===== src/rtl/image_streamer.sv =====
// Holds one feature map loaded in raster order and replays it on a valid/ready pixel stream.
// The retained image can be streamed any number of times until it is cleared or reset.
module image_streamer #(
   parameter int BitSize     = 32,
   parameter int ImageWidth  = 4,
   parameter int ImageHeight = ImageWidth
) (
   input  logic               clk,
   input  logic               res,
   input  logic               wr_valid,
   input  logic [BitSize-1:0] wr_data,
   output logic               wr_ready,
   input  logic               start,
   input  logic               clear,
   input  logic               in_ready,
   output logic               out_valid,
   output logic [BitSize-1:0] out_data,
   output logic               out_row_end,
   output logic               out_done,
   output logic               full
);

   localparam int Pixels  = ImageWidth * ImageHeight;
   localparam int PtrBits = (Pixels > 1) ? $clog2(Pixels) : 1;
   localparam int ColBits = (ImageWidth > 1) ? $clog2(ImageWidth) : 1;
   localparam int RowBits = (ImageHeight > 1) ? $clog2(ImageHeight) : 1;

   localparam logic [PtrBits-1:0] LastPtr = PtrBits'(Pixels - 1);
   localparam logic [ColBits-1:0] LastCol = ColBits'(ImageWidth - 1);
   localparam logic [RowBits-1:0] LastRow = RowBits'(ImageHeight - 1);

   typedef enum logic [1:0] {
      LOAD   = 2'd0,
      FULL   = 2'd1,
      STREAM = 2'd2
   } state_t;

   state_t state, next_state;

   logic [BitSize-1:0] mem [Pixels];
   logic [PtrBits-1:0] wr_ptr, rd_ptr;
   logic [ColBits-1:0] col;
   logic [RowBits-1:0] row;
   logic               done_q;
   logic               wr_fire, rd_fire, rd_last;

   assign rd_last  = (col == LastCol) && (row == LastRow);
   assign out_done = done_q;

   always_ff @(posedge clk) begin
      if (res) begin
         state <= LOAD;
      end else begin
         state <= next_state;
      end
   end

   // clear overrides every transition, so it is applied after the per-state decision
   always_comb begin
      next_state  = state;
      wr_ready    = 1'b0;
      full        = 1'b0;
      out_valid   = 1'b0;
      out_data    = '0;
      out_row_end = 1'b0;
      wr_fire     = 1'b0;
      rd_fire     = 1'b0;
      case (state)
         LOAD: begin
            wr_ready = 1'b1;
            wr_fire  = wr_valid;
            if (wr_fire && (wr_ptr == LastPtr)) begin
               next_state = FULL;
            end
         end
         FULL: begin
            full = 1'b1;
            if (start) begin
               next_state = STREAM;
            end
         end
         STREAM: begin
            full        = 1'b1;
            out_valid   = 1'b1;
            out_data    = mem[rd_ptr];
            out_row_end = (col == LastCol);
            rd_fire     = in_ready;
            if (rd_fire && rd_last) begin
               next_state = FULL;
            end
         end
         default: begin
            next_state = LOAD;
         end
      endcase
      if (clear) begin
         next_state = LOAD;
      end
   end

   // Storage is deliberately left out of reset; a clear or reset only drops the pending write
   always_ff @(posedge clk) begin
      if (wr_fire && !clear && !res) begin
         mem[wr_ptr] <= wr_data;
      end
   end

   always_ff @(posedge clk) begin
      if (res || clear) begin
         wr_ptr <= '0;
         rd_ptr <= '0;
         col    <= '0;
         row    <= '0;
         done_q <= 1'b0;
      end else begin
         done_q <= rd_fire && rd_last;
         if (wr_fire) begin
            wr_ptr <= (wr_ptr == LastPtr) ? '0 : wr_ptr + 1'b1;
         end
         if ((state == FULL) && start) begin
            rd_ptr <= '0;
            col    <= '0;
            row    <= '0;
         end else if (rd_fire) begin
            rd_ptr <= rd_last ? '0 : rd_ptr + 1'b1;
            if (col == LastCol) begin
               col <= '0;
               row <= (row == LastRow) ? '0 : row + 1'b1;
            end else begin
               col <= col + 1'b1;
            end
         end
      end
   end

endmodule


===== config.mk =====
export PLATFORM = ihp-sg13g2
export DESIGN_NAME = image_streamer
export DESIGN_NICKNAME = d
export VERILOG_FILES = /design/src/rtl/image_streamer.sv
export SDC_FILE = /design/constraint.sdc
export NUM_CORES = 1
export LEC_CHECK = 0
export BUFFER_PORTS_ARGS = -buffer_cell sg13g2_buf_2
export CAP_MARGIN = 20
export CORE_MARGIN = 20
export CORE_UTILIZATION = 40
export CTS_CLUSTER_DIAMETER = 40
export DETAILED_ROUTE_END_ITERATION = 16
export MAX_ROUTING_LAYER = Metal4
export PLACE_DENSITY_LB_ADDON = 0.08
export SKIP_CTS_REPAIR_TIMING = 1
export SLEW_MARGIN = 20
export SYNTH_ARGS = -nofsm -noshare
export SYNTH_HDL_FRONTEND = slang
export SYNTH_SLANG_ARGS = --single-unit

===== constraint.sdc =====
create_clock -name clk -period 2.7 [get_ports clk]
set_input_delay 0.54 -clock clk [delete_from_list [all_inputs] [get_ports clk]]
set_output_delay 0.54 -clock clk [all_outputs]
set_load 0.1 [all_outputs]

# == After elaboration in Yosys (flattened, before gate mapping) ==
# Memories as Yosys holds them, arrays and structs flattened. A register that Yosys moved wholly into a read port is not among the register bits.
# Index checks and enable logic that the tools add are counted.
# op_classes
add_sub_neg,4
n_eq_ne,8
n_mux,19
reduce_logical,16
# op_table
operator,n
two-way mux 32 bit,1
two-way mux 4 bit,4
two-way mux 2 bit,5
"adder 4 x 1 -> 4 bit, second input constant",2
two-way mux 1 bit,8
logical AND 1 bit,7
"equality test 2 bit, second input constant",3
"!= test 2 bit, second input constant",3
case mux 2 bit (3 select lines),1
OR reduction 2 bit,3
"adder 2 x 1 -> 2 bit, second input constant",2
"equality test 4 bit, second input constant",1
AND reduction 3 bit,1
"equality test 2 x 1 -> 1 bit, second input constant",1
logical NOT 1 bit,2
logical NOT 2 bit,1
AND reduction 2 bit,1
logical OR 1 bit,1
# totals
regBits,15
ram_bits,512
input_bits,38
out_inout_bits,37
mem_count,1
# memory_table
memory,words,width,rd,rd_clocked_by_memory_dff,wr,line_no,text
mem,16,32,1,1,1,40,logic [BitSize-1:0] mem [Pixels];

# == Logic depth before layout (Yosys ltp) ==
# Gate-level depths: netlist (run 1).
# depth
depth_word,6
depth_mapped,10
mapped_depth_nobuf,6

# == Least setup slack after synthesis (run 1) ==
# OpenSTA, ideal clock, no wires.
# synth_path
kind,register to output
from,register state[0]
to,output port out_data[15]
arrival_time_ns,1.676
required_ns,2.160
slack_ns,0.484
stages_incl_launch_ff,9
path_buffers,4
cell_sequence,dfrbpq_1 buf_4 nand2b_1 buf_2 inv_1 buf_2 nand2b_1 buf_1 o21ai_1
# synth_via
elab_chain_cells,2
# synth_rtl
item,line_no,text
"start, declared",38,"state_t state, next_state;"
"start signal, assigned",54,state <= next_state;
equality test 2 bit,68,case (state)
two-way mux 32 bit,68,
"end, declared",17,"output logic [BitSize-1:0] out_data,"
# Every way passes these cells.

==> results.txt, run 1 <==
- Counting the fill cells in the layout gives 6029.
- Final clock period utilization by the worst path: 0.9118
* Clock sink count: 531
* Reg2reg setup slack: 0.91 ns
- Dividing the detail-routed wire length by the instance count gives 32.79 um.
- Synthesis-stage register bit count: 531
* Multi-input logic area: 17030 sq um
* Placer Congestion: 0.5862
- Capture endpoint of the worst hold path: row[1]
* Horiz. Die Dim: 380.1 um
- At the end of the flow, the number of nets in the layout was 2806.
- Worst Hold Class: flop to flop
- H-Tree Level Count: 5
- Static Leakage: 3.896 uW
- Once detail routing completed, the nets flagged for antenna violations numbered 0.
- The critical path goes through and2_2 > buf_2 > buf_2 > a22oi_1 > nand3_1 > nand2_1 > buf_16.
* # Max-Cap Violations: 0
- Height of the chip: 380.1 um
- Power comes to 25410 uW.
- In the global route stage, overall resource usage came out at 0.1173.
- Tap cells: 0
- Timing analysis after detailed placement gives a worst setup slack of 0.4633 ns.
- Placement Rows: 89
- In the final layout, flip-flops and latches occupy 26010 sq um.
- After synthesis, the cell types taking the most area are dfrbpq_1 56%, mux2_1 20%, mux4_1 4.0%, nand2b_1 3.6%, o21ai_1 3.5%.
* Clock root cell: buf_16
- The slowest stage of the critical path belongs to the cell dfrbpq_1.
- Area grow syn2layout: 29.18%
- WHS Path Cells: 2
* Slew of the pin with the lowest slew margin: 0.4337 ns
- In this run, distinct cell masters in the synthesized netlist total 35.
- Setup TNS: 0 ns
* Final routed wirelength across all metal layers: 93540 um
- After detailed routing, the number of vias per cell comes to 5.650.
- Data arrival at the endpoint of the critical path: 1.92 ns
- The number of max-slew violations in the final report came to 0.
- Along the worst path, the maximum fanout reaches 8.
* Post-synthesis cell count: 1935
- Required time at the worst-slack endpoint: 2.16 ns
* Wire length of the first global-routing pass: 138800 um
- Clock slew at reported path FFs: 0.02 ns
- Cts bufs inserted: 175
- The biggest area contributor in the post-synthesis netlist is dfrbpq_1.
* Routed wl Metal3: 43150 um
- The initial utilization of the core area, before any placement, comes to 0.4047.
* Number of top-level pins: 75
- Post-synthesis sequential area ratio: 0.5622
* Most common cell type on the critical path: buf_2
* Violated checks: fanout limit
- Counting I/O delays and the setup requirement, the final critical path takes 2.462 ns.
* Initial antenna violation count: 0
- Tightest slew margin relative to the limit: 0.8270
- Power density of the placed cells: 425.2 nW/um^2
* Number of global-route vias before repair: 17833
- The number of max-fanout violations in the final report is 1.
* Metal4 Wirelength: 1153 um
- RR Endpoint: mem[9][18]
- Number of remaining DRC errors: 0
- The floorplan step defined a die boundary enclosing 144500 sq um.
- The share of synthesized area in the top cell type comes to 0.5622.
- The flow ran to the end, but the final reports show violations.
* Endpoints failing setup: 0
- Setup repair after global routing left no endpoint under its margin.
* Setup Crit Path Kind: flop to primary output
* Detailed Routing Iterations Pass 1: 4
- Cell total after placement: 2591
- For this run, the number of Yosys warnings is 1.
* Reg2reg path depth: 7
- Sum of net half-perimeters after detailed placement: 66650 um
- Routed Metal2 length: 49240 um
* Share of final-layout standard cells stronger than drive strength 1: 0.1438
- CP startpoint kind: flop
* Overall via count from detail_route: 16119
- In this run the cell area of the synthesized design comes to 46270 sq um.
- TritonCTS built the clock tree.
* Startpoint of the most critical register-to-register path: state[1]
* Maximum frequency from static timing analysis: 406.2 MHz
* Count of non-filler cells in the finished layout: 2853
* HP Start: row[1]
- Worst path setup slack after routing: 0.2382 ns
- Setup skew after layout: 0.006796 ns
- Latest clock arrival within the worst-skew pair: 0.39 ns
- The first routing iteration left 573 violations.
- Std-Cell Core Area: 114300 sq um
- The number of hold-slack violations in the final timing report was 0.
- Each instance of the synthesized netlist takes up on average 23.91 sq um.
- Worst-case vdd ir drop: 0.005557 V
* Port Buffer Count: 74
- Overall overflow remaining after global route: 0
- Entering global routing, the biggest net connects 17 pins.
- The longest clock path from root to sink contains 4 buffers.
- Nature of the critical path endpoint: primary output
- Maximum single-stage delay on the critical path: 0.36 ns
state kept, by name, indices dropped and copies added (netlist names), named ones only:
signal and count:
out_done 1, rd_ptr 4, wr_ptr 4, col 2, state 2, row 2
mem 512
kinds of logic (layout without fill, tap and decap cells):
logic type | Yosys count | count (layout) | share of synthesized area
AOI/OAI and AO/OA | 267 | 267 | 0.05634
xor gates and xnor gates | 11 | 11 | 0.003451
buffers and inverters | 226 | 613 | 0.06973
DFF | 531 | 531 | 0.5622
muxes | 567 | 567 | 0.2435
other | 1 | 532 | 0.0001569
and+or+nand+nor | 332 | 332 | 0.06459
worst max-delay path by stage:
stage | from | endpoint | slack [ns] | cells past startpoint
final | flop | out_data[31] | 0.24 | 7
after global routing | state[1] | out_data[20] | 0.02 | 7
after CTS | flop | out_data[16] | -0.007 | 7
after detailed placement | flop | out_data[16] | 0.46 | 7
after global placement | flop | out_data[14] | 0.45 | 7
after floorplan | state[0] | out_data[15] | 0.48 | 8
synth_stat cells (all sizes together):
cell / instances
mux4: 49
nand3b: 1
or2: 4
nor2: 28
mux2: 518
a21o: 1
nand3: 48
o21ai: 178
inv: 2
nor2b: 17
a221oi: 14
and3: 1
nand2: 36
xor2: 7
a22oi: 59
nor4: 1
a21oi: 15
nand4: 4
tiehi: 1
nor3: 3
nand2b: 184
and2: 5
buf: 224
dfrbpq: 531
xnor2: 4
final cells by class:
type,count,share of cell area
flip-flops and latches,531,0.4353
multi-input cells,1177,0.2850
repair buffers,350,0.06490
inverters,2,0.0001821
clock inverters,64,0.007164
clock buffers,197,0.1430
tie cells,531,0.06448
diodes,1,0.00009107
cells in the final DEF (no fill, tap or decap), types with 2 or more instances in the layout:
master and instances:
nand4_1 4, nand3_1 48, buf_16 201, nor2b_2 2
inv_1 32, nor3_2 2, a221oi_1 14, inv_2 29
a22oi_1 59, nor2b_1 15, o21ai_1 178, tiehi 531
xor2_1 7, inv_4 5, buf_2 108, dfrbpq_1 530
buf_8 30, mux4_1 49, and2_1 3, a21oi_1 15
buf_4 15, or2_1 4, nor2_1 17, nor2_2 11
mux2_1 518, buf_1 193, nand2_1 35, nand2b_1 183
xnor2_1 4, and2_2 2
worst max-delay path, delay by kind of cell (launching register included):
family                 cells  cell delay [ns]
buffers and inverters      3             0.50
AND/OR/NAND/NOR            3             0.53
flip-flops                 1             0.36
AO/OA/AOI/OAI              1             0.12
per-stage QoR:
| step | hold WS [ns] | area, sq um | util |
|---|---|---|---|
| 2_1_floorplan | 0.2617 | 50120 | - |
| 3_3_place_gp | 0.2719 | 50760 | 0.4440 |
| 3_5_place_dp | 0.2962 | 50760 | 0.4440 |
| 4_1_cts | 0.2794 | 59730 | 0.5225 |
| 5_1_grt | 0.2756 | 59760 | 0.5227 |
| 6_report | 0.3030 | 59770 | 0.5228 |
power by group:
part,switching (uW),internal (uW)
combinational,270,259
sequential,82.4,11000
clock,3620,10200
per-layer routing:
layer / share of wire / GRT usage
Metal4: 0.012 / 0
Metal3: 0.46 / 0.1439
Metal2: 0.53 / 0.2013
Metal5: 0 / -
No activity file was read; power rests on OpenSTA's default activity.
==> run 2: changes to the inputs <==
--- a/config.mk
+++ b/config.mk
@@ -7,10 +7,13 @@
 export LEC_CHECK = 0
 export BUFFER_PORTS_ARGS = -buffer_cell sg13g2_buf_2
 export CAP_MARGIN = 20
+export CELL_PAD_IN_SITES_DETAIL_PLACEMENT = 1
+export CELL_PAD_IN_SITES_GLOBAL_PLACEMENT = 2
 export CORE_MARGIN = 20
 export CORE_UTILIZATION = 40
-export CTS_CLUSTER_DIAMETER = 40
+export CTS_CLUSTER_DIAMETER = 50
 export DETAILED_ROUTE_END_ITERATION = 16
+export GPL_ROUTABILITY_DRIVEN = 0
 export MAX_ROUTING_LAYER = Metal4
 export PLACE_DENSITY_LB_ADDON = 0.08
 export SKIP_CTS_REPAIR_TIMING = 1
==> results.txt, run 2 (synthesis gave the netlist of run 1 again) <==
- Result of the run: finished, violations left
- Violated checks: fanout limit
- Initial antenna violation count: 0
* Clock sink count: 531
* Critical Path Slowest Stage Cell: nand2b_2
- From synthesis to final layout, the design area changed by 24.31%.
* Die Outline Area: 144500 sq um
- Power density of the placed cells: 394.1 nW/um^2
- Initial standard-cell utilization of the core: 0.4047
- Cts bufs inserted: 117
- The number of max-slew violations in the final report came to 0.
* Reg2reg path depth: 6
* Port Buffer Count: 74
* Critical Path, Cell by Cell: nand2b_1 > inv_2 > nand2b_2 > buf_1 > a221oi_1 > o21ai_1 > nand2_1 > buf_2
- Data arrival at the endpoint of the critical path: 1.94 ns
- By startpoint and endpoint, the worst setup path is classified as flop to primary output.
- Entering global routing, the biggest net connects 17 pins.
- For hold timing, the worst endpoint is row[1].
* Metal4 Wirelength: 625 um
- Static Leakage: 3.737 uW
* Cell type group with the largest total delay on the critical path: buffers and inverters
- At the end of the flow the core is filled with cells to 0.5031.
- Clock root cell: buf_16
- The clock arrives with 0.006781 ns of skew.
- After detailed routing, the wire length on Metal2 is 52280 um.
- Endpoints failing setup: 0
* Count of buffering cells on the critical path with inverters included: 3
- Final clock period utilization by the worst path: 0.9176
* Nature of the critical path endpoint: primary output
- Reg2reg setup slack: 0.74 ns
- Horiz. Die Dim: 380.1 um
- Once detail routing completed, the nets flagged for antenna violations numbered 0.
- Final nets: 2755
- Across all layers, the routed design uses 16114 vias.
- On the worst path, the slowest cell contributes a delay of 0.27 ns.
* Cell area after placement: 50470 sq um
* Worst-case vdd ir drop: 0.02058 V
- In this run the critical register-to-register path is captured at mem[8][6].
- The H-tree was split into 4 levels.
* WHS Path Cells: 2
- For this run, the total global-route usage over all layers was measured as 0.1204.
- Slew of the pin with the lowest slew margin: 0.5489 ns
- The filler cells instantiated in the layout total 6950.
- Overall overflow remaining after global route: 0
- Ranked by flip-flop count, first place goes to mem.
* Count of non-filler cells in the finished layout: 2809
- Wire length of the first global-routing pass: 143200 um
* Final hold vios: 0
- Crit path max fanout: 8
- Required time at the worst-slack endpoint: 2.16 ns
* Startpoint of the most critical register-to-register path: state[1]
* Number of global-route vias before repair: 18327
- Clock slew at reported path FFs: 0.02 ns
- The first detailed-routing pass ran for 4 iterations.
- Registers with the highest flip-flop counts: mem x512, rd_ptr x4, wr_ptr x4
* Placement Rows: 89
* Detail-routed via count per cell: 5.737
* Height of the chip: 380.1 um
* Final critical delay including setup and external delays: 2.477 ns
- Routed wire per std cell: 34.08 um
* Maximum frequency from static timing analysis: 403.6 MHz
* Cell total after placement: 2598
- The total area inside the core boundary comes to 114300 sq um.
- In the layout the commonest cells are 531 x tiehi, 530 x dfrbpq_1, 518 x mux2_1, 211 x buf_1, 182 x nand2b_1.
- Latest clock arrival within the worst-skew pair: 0.35 ns
- Of the cells placed in the final design, the portion with a size suffix greater than 1 is 0.1271.
* CP startpoint kind: flop
- Initial DRC count: 611
- The tool flagged a number of max-cap violations equal to 0.
* Tightest slew margin relative to the limit: 0.7811
* Worst Hold Class: flop to flop
- In the routed design, unresolved DRC markers number 0.
- 75 I/O pins were placed.
- TritonCTS built the clock tree.
* Largest register FFs: 512
* Number of max-fanout violations in the final report: 1
* Tap cells: 0
* HP Start: row[1]
* Final standard cell area without fillers: 57520 sq um
* Worst-case clock buffer depth: 3
- The wire-length estimate of the detail-placed layout is 70110 um.
- Leaving out fill and tap cells, the most frequent cell in the layout is tiehi.
* Final routed wirelength across all metal layers: 95740 um
- Routed wl Metal3: 42830 um
run 2: cell types whose count changed in the layout (fill, tap and decap cells not counted), moves of 2 or more:
cell	change
inv_1	-9
buf_4	-6
buf_2	+2
buf_1	+18
inv_2	-4
inv_4	+5
buf_16	-51
run 2: worst max path at each step:
| stage | startpoint | cells after the start | to | slack (ns) |
|---|---|---|---|---|
| 2_1_floorplan | state[0] | 8 | out_data[15] | 0.48 |
| 3_3_place_gp | state[1] | 8 | out_data[25] | 0.30 |
| 3_5_place_dp | state[1] | 8 | out_data[25] | 0.24 |
| 4_1_cts | state[1] | 8 | out_data[25] | -0.21 |
| 5_1_grt | state[1] | 8 | out_data[25] | -0.001 |
| 6_report | state[1] | 8 | out_data[25] | 0.22 |
run 2: per-stage QoR:
| step | worst slack, ns | total power, uW | TNS [ns] | hold slack (ns) |
|---|---|---|---|---|
| 2_1_floorplan | 0.4839 | 11530 | 0 | 0.2617 |
| 3_3_place_gp | 0.3044 | 11650 | 0 | 0.2726 |
| 3_5_place_dp | 0.2420 | 11660 | 0 | 0.2961 |
| 4_1_cts | -0.2073 | 22760 | -1.583 | 0.3028 |
| 5_1_grt | -0.001125 | 23200 | -0.001125 | 0.3066 |
| 6_report | 0.2225 | 22670 | 0 | 0.3007 |
run 2: layout make-up:
class	count	area, sq um	area share
diodes	1	5.443	0.00009463
flip-flops and latches	531	26010	0.4523
repair buffers	357	3580	0.06224
multi-input cells	1177	17030	0.2961
clock buffers	154	6615	0.1150
tie cells	531	3854	0.06700
inverters	2	12.70	0.0002208
clock inverters	56	402.8	0.007003
run 2: where the power goes:
part / switching, uW / total (uW) / internal [uW]
registers: 83.3 / 11100 / 11000
clock network: 3170 / 11100 / 7900
logic: 281 / 540 / 258
run 2: per-layer routing:
layer   track usage  part of all wire  up-vias
Metal2       0.2131              0.55     7570
Metal1            -                 -     8457
Metal3       0.1425              0.45       87
Metal5            -                 0        -
Metal4            0            0.0065        0
run 2: worst min-delay path: cells and delay by family, from the launching register on:
family	cells	cell delay, ns
compound gates	1	0.05
simple gates	1	0.03
flops	1	0.18
==> run 3: changes to the inputs <==
--- a/config.mk
+++ b/config.mk
@@ -5,11 +5,11 @@
 export SDC_FILE = /design/constraint.sdc
 export NUM_CORES = 1
 export LEC_CHECK = 0
+export ABC_CLOCK_PERIOD_IN_PS = 2700
 export BUFFER_PORTS_ARGS = -buffer_cell sg13g2_buf_2
 export CAP_MARGIN = 20
 export CELL_PAD_IN_SITES_DETAIL_PLACEMENT = 1
 export CELL_PAD_IN_SITES_GLOBAL_PLACEMENT = 2
-export CORE_MARGIN = 20
 export CORE_UTILIZATION = 40
 export CTS_CLUSTER_DIAMETER = 50
 export DETAILED_ROUTE_END_ITERATION = 16
==> results.txt, run 3 (synthesis gave the netlist of run 1 again) <==
* Final routed wirelength across all metal layers: 96620 um
* Final hold vios: 0
* Final nets: 2750
* RSZ-0062 raised after global routing: no
- Dividing the detail-routed wire length by the instance count gives 34.52 um.
- Of the available clock period, the critical path in the final layout requires 0.9131.
- Detailed Routing Iterations Pass 1: 4
- Std-Cell Core Area: 114300 sq um
- The checks that failed: fanout limit.
* Required time at the worst-slack endpoint: 2.16 ns
* Static Leakage: 3.750 uW
* Largest register FFs: 512
- The area growth from synthesis to layout is 25.22%.
* Pre-CTS WS: 0.3197 ns
* Detail-routed via count per cell: 5.725
- Power density of the placed cells: 393.7 nW/um^2
- Largest net degree at the start of global routing: 17
* Die Outline Area: 140700 sq um
* GRT Resource Usage Total: 0.1227
* Initial antenna violation count: 1
- Endpoints failing setup: 0
- In this run the tool buffered the top-level ports with 74 buffer cells.
- # Max-Cap Violations: 0
- In this run the worst path has a maximum fanout of 8.
- After detailed routing, the number of remaining DRC violations is 0.
- Clock sink count: 531
- Number of max-fanout violations in the final report: 1
- Headroom to the max-slew limit came out at 0.7882.
* Setup TNS: 0 ns
- After global routing the overflow that remains totals 0.
- The run finished, with violations left.
- After clock tree synthesis, the clock-pin slew on the worst setup and hold paths is 0.02 ns.
- Antenna violation net count after detailed routing: 0
- CP startpoint kind: flop
- The die is 375.1 um tall.
- Worst path setup slack after routing: 0.2345 ns
- Initial standard-cell utilization of the core: 0.4047
- TritonCTS built the clock tree.
- The number of max-slew violations in the final report came to 0.
- Of the cells placed in the final design, the portion with a size suffix greater than 1 is 0.1322.
* Worst hold slack across all endpoints: 0.2880 ns
- Data arrival at the endpoint of the critical path: 1.93 ns
- The critical path is of the flop to primary output type.
* Largest Register: mem
* Sum of net half-perimeters after detailed placement: 69840 um
* Most frequent cells in the layout: 531 x dfrbpq_1, 531 x tiehi, 518 x mux2_1, 201 x buf_1, 182 x nand2b_1
- VDD sags by at most 0.006600 V.
- Horiz. Die Dim: 375.1 um
- Setup skew after layout: 0.01031 ns
* Cts bufs inserted: 120
* Number of top-level pins: 75
- Worst-case clock buffer depth: 3
- Slew of the pin with the lowest slew margin: 0.5312 ns
* Latest clock arrival within the worst-skew pair: 0.35 ns
- Derived from the worst setup path, the maximum achievable clock frequency is 405.6 MHz.
* Registers with the highest flip-flop counts: mem x512, rd_ptr x4, wr_ptr x4
* Final standard cell area without fillers: 57940 sq um
- The first routing iteration left 535 violations.
* Wire length of the first global-routing pass: 142800 um
- Cell area after placement: 50830 sq um
- Overall via count from detail_route: 16024
* Tap cells: 0
- The number of global-route vias before repair was 17999.
- The tree is rooted in a buf_16.
- In this run the core area contains 89 standard-cell rows.
- Final critical delay including setup and external delays: 2.466 ns
- The clock tree synthesis step divided the H-tree into 4 levels.
- Nature of the critical path endpoint: primary output
- The tightest min-delay check is of the flop to flop type.
-- run 3: cell count changes in the layout (fill, tap and decap cells not counted), moves of 4 or more --
cell	delta
buf_1	-10
buf_16	+7
buf_2	-15
buf_4	+4
buf_8	+11
inv_1	-13
inv_4	+5
-- run 3: path summary, 6_finish.rpt --
check            from      endpoint  depth (start not counted)  slack [ns]
max              flop  out_data[21]                          7        0.23
min reg2reg    row[1]        row[1]                          2        0.29
max reg2reg  state[1]   mem[10][14]                          7        0.70
min            row[1]        row[1]                          2        0.29
-- run 3: critical path: stages (launching register included) --
cell	delay [ns]
dfrbpq_1	0.35
buf_2	0.20
buf_2	0.16
buf_1	0.18
a21oi_1	0.11
mux4_1	0.21
o21ai_1	0.20
buf_16	0.15
-- run 3: where the power goes --
part / switching, uW / total, uW / internal (uW)
Sequential: 82.1 / 11100 / 11000
Combinational: 282 / 541 / 259
Clock: 3230 / 11200 / 7990
-- run 3: cell type report --
| type | count | area [sq um] |
|---|---|---|
| diodes | 1 | 5.443 |
| clock buffers | 159 | 6690 |
| clock inverters | 49 | 393.7 |
| fillers | 6845 | 56390 |
| inverters | 2 | 12.70 |
| multi-input cells | 1177 | 17040 |
| flip-flops and latches | 531 | 26010 |
| tie cells | 531 | 3854 |
| repair buffers | 349 | 3932 |
-- run 3: metal layers --
layer / wire length, um / up-vias / track usage
Metal1: - / 8438 / -
Metal2: 52450 / 7507 / 0.2161
Metal3: 43410 / 79 / 0.1458
Metal4: 769 / 0 / 0.0002673
Metal5: 0 / - / -
-- run 3: through the flow --
| step | total power [uW] | cells | utilization |
|---|---|---|---|
| 2_1_floorplan | 11530 | 2465 | - |
| 3_3_place_gp | 11650 | 2590 | 0.4446 |
| 3_5_place_dp | 11660 | 2590 | 0.4446 |
| 4_1_cts | 22900 | 2798 | 0.5065 |
| 5_1_grt | 23330 | 2798 | 0.5067 |
| 6_report | 22810 | 2799 | 0.5068 |
